[src/rtl/reflet_mem_arbiter.sv]
// reflet_mem_arbiter: shares one RAM port between two word-wide requesters.
//   Port 0 is the CPU address unit, port 1 a secondary master (DMA/debug).
//   Each access is sequenced as address phase, read-latency wait and a
//   one-cycle completion. All RAM-side outputs come straight from registers.
// Build option: define REFLET_ARB_FIXED_PRIORITY_EN to make port 0 win every
//   tie (no round-robin pointer; port 1 can starve). Default is round-robin.
// Handshake: a requester raises reqN with weN/addrN/wdataN stable and keeps it
//   high until it sees ackN. ackN is a single-cycle pulse, stretched while
//   enable is low. rdataN holds read data from the ackN cycle until that
//   port's next read completes. A req still high on the edge that ends the
//   IDLE cycle after DONE starts a new access.
module reflet_mem_arbiter #(
  parameter int wordsize     = 16,
  parameter int read_latency = 1    // 1..3 RAM cycles after the address is registered
) (
  input  logic                clk,
  input  logic                reset,
  input  logic                enable,
  input  logic                req0,
  input  logic                we0,
  input  logic [wordsize-1:0] addr0,
  input  logic [wordsize-1:0] wdata0,
  output logic [wordsize-1:0] rdata0,
  output logic                ack0,
  input  logic                req1,
  input  logic                we1,
  input  logic [wordsize-1:0] addr1,
  input  logic [wordsize-1:0] wdata1,
  output logic [wordsize-1:0] rdata1,
  output logic                ack1,
  output logic [wordsize-1:0] ram_addr,
  output logic [wordsize-1:0] ram_data_out,
  output logic                ram_write_en,
  input  logic [wordsize-1:0] ram_data_in,
  output logic                busy,
  output logic                grant
);

  typedef enum logic [1:0] {IDLE, ACCESS, WAIT, DONE} state_t;

  // Loaded on entry to WAIT; the access completes on the edge where it is 0.
  localparam logic [1:0] lat_m1 = 2'(read_latency - 1);

  state_t              state, state_next;
  logic [1:0]          count, count_next;
  logic                grant_next;
  logic [wordsize-1:0] addr_next, dout_next;
  logic                we_next;
  logic                ack0_next, ack1_next;
  logic [wordsize-1:0] rdata0_next, rdata1_next;
  logic                winner;

`ifdef REFLET_ARB_FIXED_PRIORITY_EN
  // Port 0 wins whenever it asks; port 1 only gets the RAM when port 0 is quiet.
  assign winner = ~req0;
`else
  // Port served most recently; on a tie the other port wins.
  logic last;

  assign winner = (req0 & req1) ? ~last : req1;

  // Round-robin pointer, updated only when an access is started from IDLE.
  always_ff @(posedge clk) begin
    if (!reset) begin
      last <= 1'b1;
    end else if (enable && (state == IDLE) && (req0 | req1)) begin
      last <= winner;
    end
  end
`endif

  assign busy = (state != IDLE);

  // State and output registers; enable low freezes everything, reset wins.
  always_ff @(posedge clk) begin
    if (!reset) begin
      state        <= IDLE;
      count        <= 2'd0;
      grant        <= 1'b0;
      ram_addr     <= '0;
      ram_data_out <= '0;
      ram_write_en <= 1'b0;
      ack0         <= 1'b0;
      ack1         <= 1'b0;
      rdata0       <= '0;
      rdata1       <= '0;
    end else if (enable) begin
      state        <= state_next;
      count        <= count_next;
      grant        <= grant_next;
      ram_addr     <= addr_next;
      ram_data_out <= dout_next;
      ram_write_en <= we_next;
      ack0         <= ack0_next;
      ack1         <= ack1_next;
      rdata0       <= rdata0_next;
      rdata1       <= rdata1_next;
    end
  end

  // Next-state and next-output logic; every register holds unless a state says otherwise.
  always_comb begin
    state_next  = state;
    count_next  = count;
    grant_next  = grant;
    addr_next   = ram_addr;
    dout_next   = ram_data_out;
    we_next     = ram_write_en;
    ack0_next   = ack0;
    ack1_next   = ack1;
    rdata0_next = rdata0;
    rdata1_next = rdata1;
    case (state)
      IDLE: begin
        if (req0 | req1) begin
          grant_next = winner;
          addr_next  = winner ? addr1  : addr0;
          dout_next  = winner ? wdata1 : wdata0;
          we_next    = winner ? we1    : we0;
          state_next = ACCESS;
        end
      end
      ACCESS: begin
        // The registered write strobe tells us which kind of access this is.
        if (ram_write_en) begin
          we_next    = 1'b0;
          ack0_next  = ~grant;
          ack1_next  = grant;
          state_next = DONE;
        end else begin
          count_next = lat_m1;
          state_next = WAIT;
        end
      end
      WAIT: begin
        if (count == 2'd0) begin
          if (grant) rdata1_next = ram_data_in;
          else       rdata0_next = ram_data_in;
          ack0_next  = ~grant;
          ack1_next  = grant;
          state_next = DONE;
        end else begin
          count_next = count - 2'd1;
        end
      end
      DONE: begin
        ack0_next  = 1'b0;
        ack1_next  = 1'b0;
        state_next = IDLE;
      end
      default: state_next = IDLE;
    endcase
  end

endmodule

[config.mk]
export PLATFORM = asap7
export DESIGN_NAME = reflet_mem_arbiter
export DESIGN_NICKNAME = d
export VERILOG_FILES = /design/src/rtl/reflet_mem_arbiter.sv
export SDC_FILE = /design/constraint.sdc
export NUM_CORES = 1
export LEC_CHECK = 0
export ABC_AREA = 0
export BUFFER_PORTS_ARGS = -buffer_cell BUFx2_ASAP7_75t_R
export CAP_MARGIN = 15
export CORE_MARGIN = 1.2
export CORE_UTILIZATION = 55
export CORNER = WC
export DETAILED_ROUTE_END_ITERATION = 8
export PLACE_DENSITY = 0.84
export SYNTH_ARGS = -nofsm -noshare
export SYNTH_HDL_FRONTEND = slang
export SYNTH_SLANG_ARGS = --single-unit
[constraint.sdc]
# times in ps, capacitances in fF
create_clock -name clk -period 1030 [get_ports clk]
set_clock_uncertainty 15 [all_clocks]
set_input_delay 154.5 -clock clk [delete_from_list [all_inputs] [get_ports clk]]
set_output_delay 154.5 -clock clk [all_outputs]
set_load 0.5 [all_outputs]
# Word-level counts from Yosys, hierarchy flattened
# Index checks and enable logic that the tools add are counted.
# totals
regBits	73
in_bits	87
output_inout_bits	69
elab_cells	58
# op_classes
addsub	1
n_eq_ne	8
muxes	19
bitwise_logic	4
n_reduce_logical	15
# ops
op	n
two-way mux 16 bit	2
AND reduction 4 bit	4
AND reduction 3 bit	3
two-way mux 1 bit	8
two-way mux 2 bit	4
inequality test 2 bit (second input constant)	4
case mux 2 bit (4 select lines)	1
case mux 1 bit (3 select lines)	2
nonzero test 2 bit	3
equality test 2 bit (second input constant)	2
logical NOT 2 bit	2
case mux 2 bit (2 select lines)	1
nonzero test 3 bit	1
equality test 2 x 1 -> 1 bit (second input constant)	1
logical AND 1 bit	2
inequality test 2 x 1 -> 1 bit (second input constant)	1
NOT 1 bit	2
case mux 1 bit (2 select lines)	1
subtractor 2 x 1 -> 2 bit (second input constant)	1
AND 1 bit	1
bitwise OR 1 bit	1

# Logic depth before layout (Yosys ltp)
# Gate-level depths: netlist of the first run.
# logic_depth
word_depth	5
depth_mapped	7
ltp_nobuf	4

# Least setup slack after synthesis of the first run
# No wires, ideal clock.
# synth_path
kind	input to register
from	input enable
to	register rdata0[6]
setup_ps	26.8
arrival_time_ps	410.5
required_time_ps	988.2
path_slack_ps	577.7
stages	7
path_buffers	3
cell_sequence	BUFx6f > NAND2x2 > OR4x2 > BUFx6f > NAND2x1 > OA211x2 > BUFx6f
# synth_between
elab_chain_cells	1
# synth_rtl
element	line_no	rtl
from (decl)	18	input logic enable,
AND reduction 4 bit (no source line)	-	
to (signal assigned)	96	rdata0 <= rdata0_next;
to (decl)	23	output logic [wordsize-1:0] rdata0,
# Every way passes these cells.
# A chain may end at the register's enable or synchronous reset.

# Worst setup path after layout of the first run
# layout_path
from	register state[1]
to	register ram_data_out[14]
# layout_between
elab_chain_cells	2
# layout_rtl
element	line_no	rtl
from (decl)	44	state_t state, state_next;
from (signal assigned)	88	state <= state_next;
logical NOT 2 bit	113	case (state)
AND reduction 3 bit (no source line)	-	
to (signal assigned)	92	ram_data_out <= dout_next;
to (decl)	32	output logic [wordsize-1:0] ram_data_out,
# Every way passes these cells.

==> flow_summary.toml, run 1 <==
[run_status]
status = "finished clean"

[worst_setup_path]
cp-start-kind = "flop"
criticalPathCategory = "flop to flop"
slowest_delay_ps = 142
cp_data_required_time_ps = 1094
worst-path-buf-inv = 2
end_kind = "flop"
path_common_cell = "OA21x2"
slowest_stage = "DFFHQNx1"
arrival_ps = 555
critPathTopFamily = "buffers and inverters"
path_cells = "INVx1 -> NOR3x1 -> BUFx2 -> OA21x2 -> OA21x2"
crit_fanout = 35

[yosys]
synth_warnings = 1
avgSynthCellArea_sq_um = 0.122
syn-num-nets = 536
netlist_instances = 449
ys_types = 24
synth_common_cells = "75 x INVx1, 73 x DFFHQNx1, 71 x OA21x2"
ys_ff_latch = 73
synthTopCellsByArea = "DFFHQNx1 39%, OA21x2 13%, OA211x2 7.9%"
synth_top_cell_by_area = "DFFHQNx1"
synth_top_area_share_pct = 38.9
synth-main-ff-cell = "DFFHQNx1"
synth_most_common_cell = "INVx1"
async_reset_ff_share_pct = 0
synthesis.area_sq_um = 54.7
ys_seq_area_share_pct = 38.9

[timing]
hold_viol = 0
rsz0062_at_grt = "false"
fin_crit_ps = 491
max_slew_margin_pct = 27.3
drv_slew = 0
finalCritPeriodShare_pct = 47.7
max_freq_mhz = 2040
fin_tns_setup_ps = 0
worst_pin_slew_ps = 233
finalSetupViolCount = 0
whs_ps = 79.1

[clock_tree]
path_clk_slew_ps = 64
clock-root-buffer = "BUFx2"
cts_setup_buffers = 0
hold_buffers = 0
post_cts_resized = 0
tritoncts = "built"
cts_buffer_depth = 2
numClockSinks = 73
cts_buffers = 9
clk_latency_ps = 100
htree_levels = 3

[cells_and_area]
drive_above_1_share_pct = 57.6
layout.nets = 643
stdcell_count = 633
design_area_sq_um = 63.9
antenna_cells = 0
area_growth_pct = 16.8
final_util_pct = 66.5

[grt]
grt_max_degree = 52
grt_pass1_wl_microns = 1810
grt_util_all_layers_pct = 9.07
grt_pass1_vias = 3945
overflow = 0

[routing]
drtPass1Iterations = 3
ant_nets = 0
drt_iter0_drc = 107
wl_microns = 1120
dr_total_vias = 3964
avgRoutedWirePerCell_microns = 1.76
vias_per_cell = 6.26
drc = 0

[floorplan]
coreArea_sq_um = 96.1
io_pins = 156
die_w_microns = 12.4
die-area_sq_um = 153
num_rows = 36
die_y_microns = 12.4
initial_core_util_pct = 56.9

[placed_design]
post_dp_cell_area_sq_um = 61.7
place_hpwl_microns = 849
portBuffers = 155
dp_cells = 617
place_congestion = 0.524

[pwr]
leakage_nw = 890
p_per_area_mw_per_mm2 = 2410
peakVddDrop_mv = 1.26

[job]
maxCapViolations = 0

[min_path]
hold_class = "primary input to flop"
metal layers:
metal  GRT usage, %  vias to the layer above  wire length (microns)
M1                -                     1633                      -
M5             4.49                        0                     78
M2             19.4                     1962                    385
M4             5.97                       81                    184
M3             15.3                      288                    466
M7                0                        -                      0
M6                0                        0                      0
layout make-up:
class	count	area [sq um]
well taps	72	2.10
repair buffers	159	11.6
fillers	492	32.2
inverters	75	3.28
clock inverters	5	0.685
clock buffers	11	1.53
flip-flops and latches	73	21.3
multi-input cells	238	23.4
cells by family (layout without fill, tap and decap cells):
| group | after synthesis | in the layout | synth area share (%) |
|---|---|---|---|
| compound gates | 150 | 150 | 28.3 |
| buf+inv | 138 | 250 | 18.3 |
| simple gates | 88 | 88 | 14.5 |
| flops | 73 | 73 | 38.9 |
final timing paths:
kind / startpoint / slack [ps] / end / cells past startpoint
worst max-delay path: state[1]$_SDFFE_PN0P_ / 539 / ram_data_out[14]$_SDFFE_PN0P_ / 5
worst min-delay path: ram_data_in[7] / 79 / rdata1[7]$_SDFFE_PN0P_ / 2
worst max register to register: state[1]$_SDFFE_PN0P_ / 539 / ram_data_out[14]$_SDFFE_PN0P_ / 5
worst min register to register: last$_SDFFE_PN1P_ / 82 / last$_SDFFE_PN1P_ / 1
sequential cells by signal (all words and copies together) (netlist names), 2 cells and up:
| name | cells |
|---|---|
| count | 2 |
| ram_addr | 16 |
| ram_data_out | 16 |
| rdata0 | 16 |
| rdata1 | 16 |
| state | 2 |
cell usage in the layout (no fill, tap or decap), drive strengths merged:
master   count
AND5         1
OA21        71
OR2          1
AND2        36
OR3          2
NOR3         1
INV         79
CKINVDC      1
NOR2         3
DFFHQN      73
AND3         5
AOI21        1
OA211       37
BUF        170
NAND2       36
OR4          3
AOI211       1
AO21        36
OAI21        3
AO32         1
per-stage QoR:
| step | worst slack (ps) | total power, mW |
|---|---|---|
| 4_1_cts | 536 | 0.154 |
| 3_3_place_gp | 458 | 0.106 |
| 2_1_floorplan | 578 | 0.0977 |
| 5_1_grt | 513 | 0.158 |
| 6_report | 539 | 0.154 |
| 3_5_place_dp | 454 | 0.106 |
power breakdown:
| part | leakage (nW) | internal (mW) | switching, mW |
|---|---|---|---|
| Clock | 36.2 | 0.0246 | 0.0256 |
| Sequential | 194 | 0.0711 | 0.00191 |
| Combinational | 660 | 0.0173 | 0.0122 |
No activity file was read; power rests on OpenSTA's default activity.
==> inputs of run 2 (changes only) <==
Settings changed: CORE_UTILIZATION 55 to 46, PLACE_DENSITY 0.84 to 0.75.
Clock period 1030 ps to 445 ps, I/O delays scaled along.
==> run 2 against run 1 <==
Via count stayed put. Maximum frequency up 26%. Non-clock buffer count is 11 higher. Register-to-register slack worse by 480 ps. Sequential share of layout area fell by 0.86 points. Critical endpoint is now ram_addr[2]$_SDFFE_PN0P_. Highest routed layer unchanged.
==> flow_summary.toml, run 2 (synthesis results as in run 1) <==
[floorplan]
die_y_microns = 13.3
num_rows = 39
initial_core_util_pct = 47.8
die_w_microns = 13.3
io_pins = 156
die-area_sq_um = 177
coreArea_sq_um = 114

[min_path]
hold_path_end = "rdata0[4]$_SDFFE_PN0P_"
min-delay-start = "ram_data_in[4]"
holdPathStages = 2
hold_class = "primary input to flop"

[worst_setup_path]
r2r_cells = 5
cp-start-kind = "flop"
reg2reg_to = "ram_addr[2]$_SDFFE_PN0P_"
cp_data_required_time_ps = 501
end_kind = "flop"
r2r-start = "state[1]$_SDFFE_PN0P_"
criticalPathCategory = "flop to flop"
reg2reg_slack_ps = 56
crit_fanout = 34
arrival_ps = 445

[cells_and_area]
antenna_cells = 0
design_area_sq_um = 65.6
fillers = 639
final_cell_mix = "163 x BUFx2, 75 x INVx1, 73 x DFFHQNx1"
layout.nets = 654
drive_above_1_share_pct = 58.4
area_growth_pct = 19.9
final_common_cell = "BUFx2"
final_util_pct = 57.4

[timing]
finalSetupViolCount = 0
fin_crit_ps = 389
max_slew_margin_pct = 45.7
finalCritPeriodShare_pct = 87.5
rsz0062_at_grt = "false"
worst_pin_slew_ps = 174
hold_viol = 0
drv_slew = 0
fin_tns_setup_ps = 0
whs_ps = 7.64
max_freq_mhz = 2570

[pwr]
comb_power_share_pct = 18.1
leakage_nw = 927
power_frac_seq_pct = 43.2
total_power_mw = 0.390
peakVddDrop_mv = 3.28
power.share.switching_pct = 23.0
p_switching_mw = 0.0897
p_clk_share_pct = 38.7
p_per_area_mw_per_mm2 = 5950
intPower_mw = 0.300

[clock_tree]
clock-root-buffer = "BUFx4"
path_clk_slew_ps = 38
tritoncts = "built"
cts_buffer_depth = 2
htree_levels = 3
numClockSinks = 73
post_cts_resized = 0
hold_buffers = 0
cts_setup_buffers = 0
cts_buffers = 9
clk_latency_ps = 91

[grt]
overflow = 0
grt_pass1_vias = 3842
grt_max_degree = 36
grt_pass1_wl_microns = 1790
grt_util_all_layers_pct = 7.62

[routing]
wl_microns = 1130
ant_nets = 0
avgRoutedWirePerCell_microns = 1.74
vias_per_cell = 6.10
drt_iter0_drc = 75
dr_total_vias = 3964
drtPass1Iterations = 4
drc = 0

[run_status]
status = "finished clean"

[placed_design]
place_hpwl_microns = 858
post_dp_cell_area_sq_um = 62.5
place_congestion = 0.521
portBuffers = 155

[job]
maxCapViolations = 0
[run 2: metrics by stage]
stage	std cells	setup WS [ps]
global placement	630	60.9
global route	650	42.2
detailed placement	630	57.6
CTS	646	53.8
floorplan	449	65.4
finish	650	55.7
[run 2: metal layers]
metal  up-vias  track usage (%)  routed length [microns]
M7           -                0                        0
M6           0                0                        0
M5           0             3.24                       69
M4          66             6.10                      176
M3         283             12.4                      436
M2        1960             16.4                      445
M1        1655                -                        -
[run 2: final cells by class]
| cell class | count | area (sq um) | area share [%] |
|---|---|---|---|
| sequential | 73 | 21.3 | 32.5 |
| clock buffer | 14 | 2.55 | 3.89 |
| tap | 78 | 2.27 | 3.47 |
| timing repair buffer | 170 | 12.6 | 19.2 |
| inverter | 75 | 3.28 | 5.00 |
| clock inverter | 2 | 0.190 | 0.289 |
| multi-input combinational | 238 | 23.4 | 35.7 |
[run 2: power by group through the flow]
stage / Sequential, mW / Combinational [mW] / Clock (mW)
4_1_cts: 0.169 / 0.0707 / 0.152
5_1_grt: 0.169 / 0.0746 / 0.158
3_3_place_gp: 0.175 / 0.0700 / 0
2_1_floorplan: 0.174 / 0.0506 / 0
3_5_place_dp: 0.175 / 0.0704 / 0
6_report: 0.169 / 0.0706 / 0.151
[run 2: worst max-delay path by stage]
stage	from	to	slack, ps	cells past startpoint
detailed placement	enable	rdata1[15]$_SDFFE_PN0P_	58	6
floorplan	state[0]$_SDFFE_PN0P_	rdata0[6]$_SDFFE_PN0P_	65	6
finish	state[1]$_SDFFE_PN0P_	ram_addr[2]$_SDFFE_PN0P_	56	5
global placement	enable	rdata1[6]$_SDFFE_PN0P_	61	6
global route	state[0]$_SDFFE_PN0P_	busy	42	3
CTS	state[0]$_SDFFE_PN0P_	busy	54	3
[run 2: worst max-delay path: stages, from the launching register on]
cell and delay (ps):
DFFHQNx1 98, INVx1 57, OR3x1 38, BUFx3 69
AO21x1 46, OA21x2 31
==> inputs of run 3 (changes only) <==
Settings changed: CELL_PAD_IN_SITES_DETAIL_PLACEMENT from default to 1, CELL_PAD_IN_SITES_GLOBAL_PLACEMENT from default to 1, CORE_UTILIZATION 46 to 35, CTS_BUF_LIST from default to BUFx4_ASAP7_75t_R BUFx8_ASAP7_75t_R, PLACE_DENSITY 0.75 to 0.76.
==> run 3 against run 2 <==
Sequential share of layout area rose by 0.24 points. Die area up 25%. Combinational power increased by 3%. Final area is 0.73% lower. Clock power fell by 39%. Via count increased by 3.6%. Highest routed layer unchanged. Flip-flop and latch count unchanged. Largest power group unchanged.
==> flow_summary.toml, run 3 (synthesis results as in run 1) <==
[run_status]
status = "finished clean"

[cells_and_area]
antenna_cells = 0
final_cell_mix = "171 x BUFx2, 75 x INVx1, 73 x DFFHQNx1"
drive_above_1_share_pct = 58.8
stdcell_count = 668
design_area_sq_um = 65.1
layout.nets = 660
area_growth_pct = 19.0
final_common_cell = "BUFx2"

[pwr]
p_per_area_mw_per_mm2 = 5120
peakVddDrop_mv = 1.25
leakage_nw = 902

[worst_setup_path]
criticalPathCategory = "flop to primary output"
crit_fanout = 13
path_cells = "BUFx2 -> NAND2x1 -> BUFx2"
critPathTopFamily = "flip-flops"
slowest_stage = "DFFHQNx1"
arrival_ps = 309
path_common_cell = "BUFx2"
worst-path-buf-inv = 2
cp-start-kind = "flop"
cp_data_required_time_ps = 363
end_kind = "primary output"
slowest_delay_ps = 98

[floorplan]
die_w_microns = 14.9
coreArea_sq_um = 151
die_y_microns = 14.9
num_rows = 45
io_pins = 156
initial_core_util_pct = 36.2
die-area_sq_um = 222

[clock_tree]
cts_setup_buffers = 0
tritoncts = "built"
cts_buffers = 9
path_clk_slew_ps = 37
clk_latency_ps = 94
clock-root-buffer = "BUFx4"
numClockSinks = 73
htree_levels = 3
cts_buffer_depth = 2

[timing]
max_slew_margin_pct = 44.7
hold_viol = 0
worst_pin_slew_ps = 177
finalSetupViolCount = 0
finalCritPeriodShare_pct = 87.8
rsz0062_at_grt = "false"
max_freq_mhz = 2560
drv_slew = 0
fin_tns_setup_ps = 0
fin_crit_ps = 390
worst_slack_ps = 54.5

[routing]
avgRoutedWirePerCell_microns = 1.94
wl_microns = 1300
drc = 0
vias_per_cell = 6.15
drtPass1Iterations = 2
ant_nets = 0
dr_total_vias = 4107
drt_iter0_drc = 76

[placed_design]
dp_cells = 642
post_dp_cell_area_sq_um = 62.9
place_hpwl_microns = 974
dpl_worst_slack_ps = 57.9
portBuffers = 155
place_congestion = 0.535

[grt]
grt_max_degree = 36
overflow = 0
grt_pass1_wl_microns = 2030
grt_pass1_vias = 4091
grt_util_all_layers_pct = 7.10

[min_path]
hold_class = "primary input to flop"

[job]
maxCapViolations = 0
run 3: final timing paths:
check	from	end	slack [ps]	cells after the start
setup / recovery	state[0]$_SDFFE_PN0P_	busy	55	3
hold / removal	ram_data_in[8]	rdata1[8]$_SDFFE_PN0P_	8	2
setup reg to reg	count[0]$_SDFFE_PN0P_	rdata1[3]$_SDFFE_PN0P_	61	5
hold reg to reg	last$_SDFFE_PN1P_	last$_SDFFE_PN1P_	82	1
run 3: repair_timing:
action,in CTS,in global routing
gates resized for setup,0,0
hold buffers,0,10
endpoints found under the hold margin,0,16
run 3: through the flow:
step / hold slack (ps) / total power [mW] / utilization (%)
3_3_place_gp: 78.8 / 0.246 / 41.7
6_report: 7.69 / 0.333 / 43.1
3_5_place_dp: 80.0 / 0.247 / 41.7
2_1_floorplan: 74.0 / 0.225 / -
5_1_grt: 0.0591 / 0.345 / 43.1
4_1_cts: 1.02 / 0.335 / 42.6
run 3: routing by layer:
| metal | up-vias | global-route usage (%) | wire length [microns] |
|---|---|---|---|
| M4 | 73 | 5.65 | 188 |
| M5 | 0 | 3.24 | 68 |
| M2 | 2114 | 14.7 | 523 |
| M6 | 0 | 0 | 0 |
| M1 | 1667 | - | - |
| M3 | 253 | 11.7 | 517 |
| M7 | - | 0 | 0 |
run 3: report_power, final:
part	internal, mW	switching, mW	leakage, nW	total [mW]
Clock	0.0343	0.0579	23.3	0.0922
Combinational	0.0415	0.0302	685	0.0724
Sequential	0.165	0.00358	194	0.169
run 3: final cells by class:
| type | count | area [sq um] |
|---|---|---|
| repair buffers | 176 | 13.0 |
| clock inverters | 7 | 0.554 |
| multi-input cells | 238 | 23.4 |
| fillers | 1045 | 85.8 |
| well taps | 90 | 2.62 |
| clock buffers | 9 | 0.919 |
| flip-flops and latches | 73 | 21.3 |
| inverters | 75 | 3.28 |
run 3: worst register-to-register path, stage by stage (launching register included):
cell,delay [ps]
DFFHQNx1,95
NAND2x1,36
OR4x2,74
BUFx5,62
NAND2x1,37
OA211x2,42
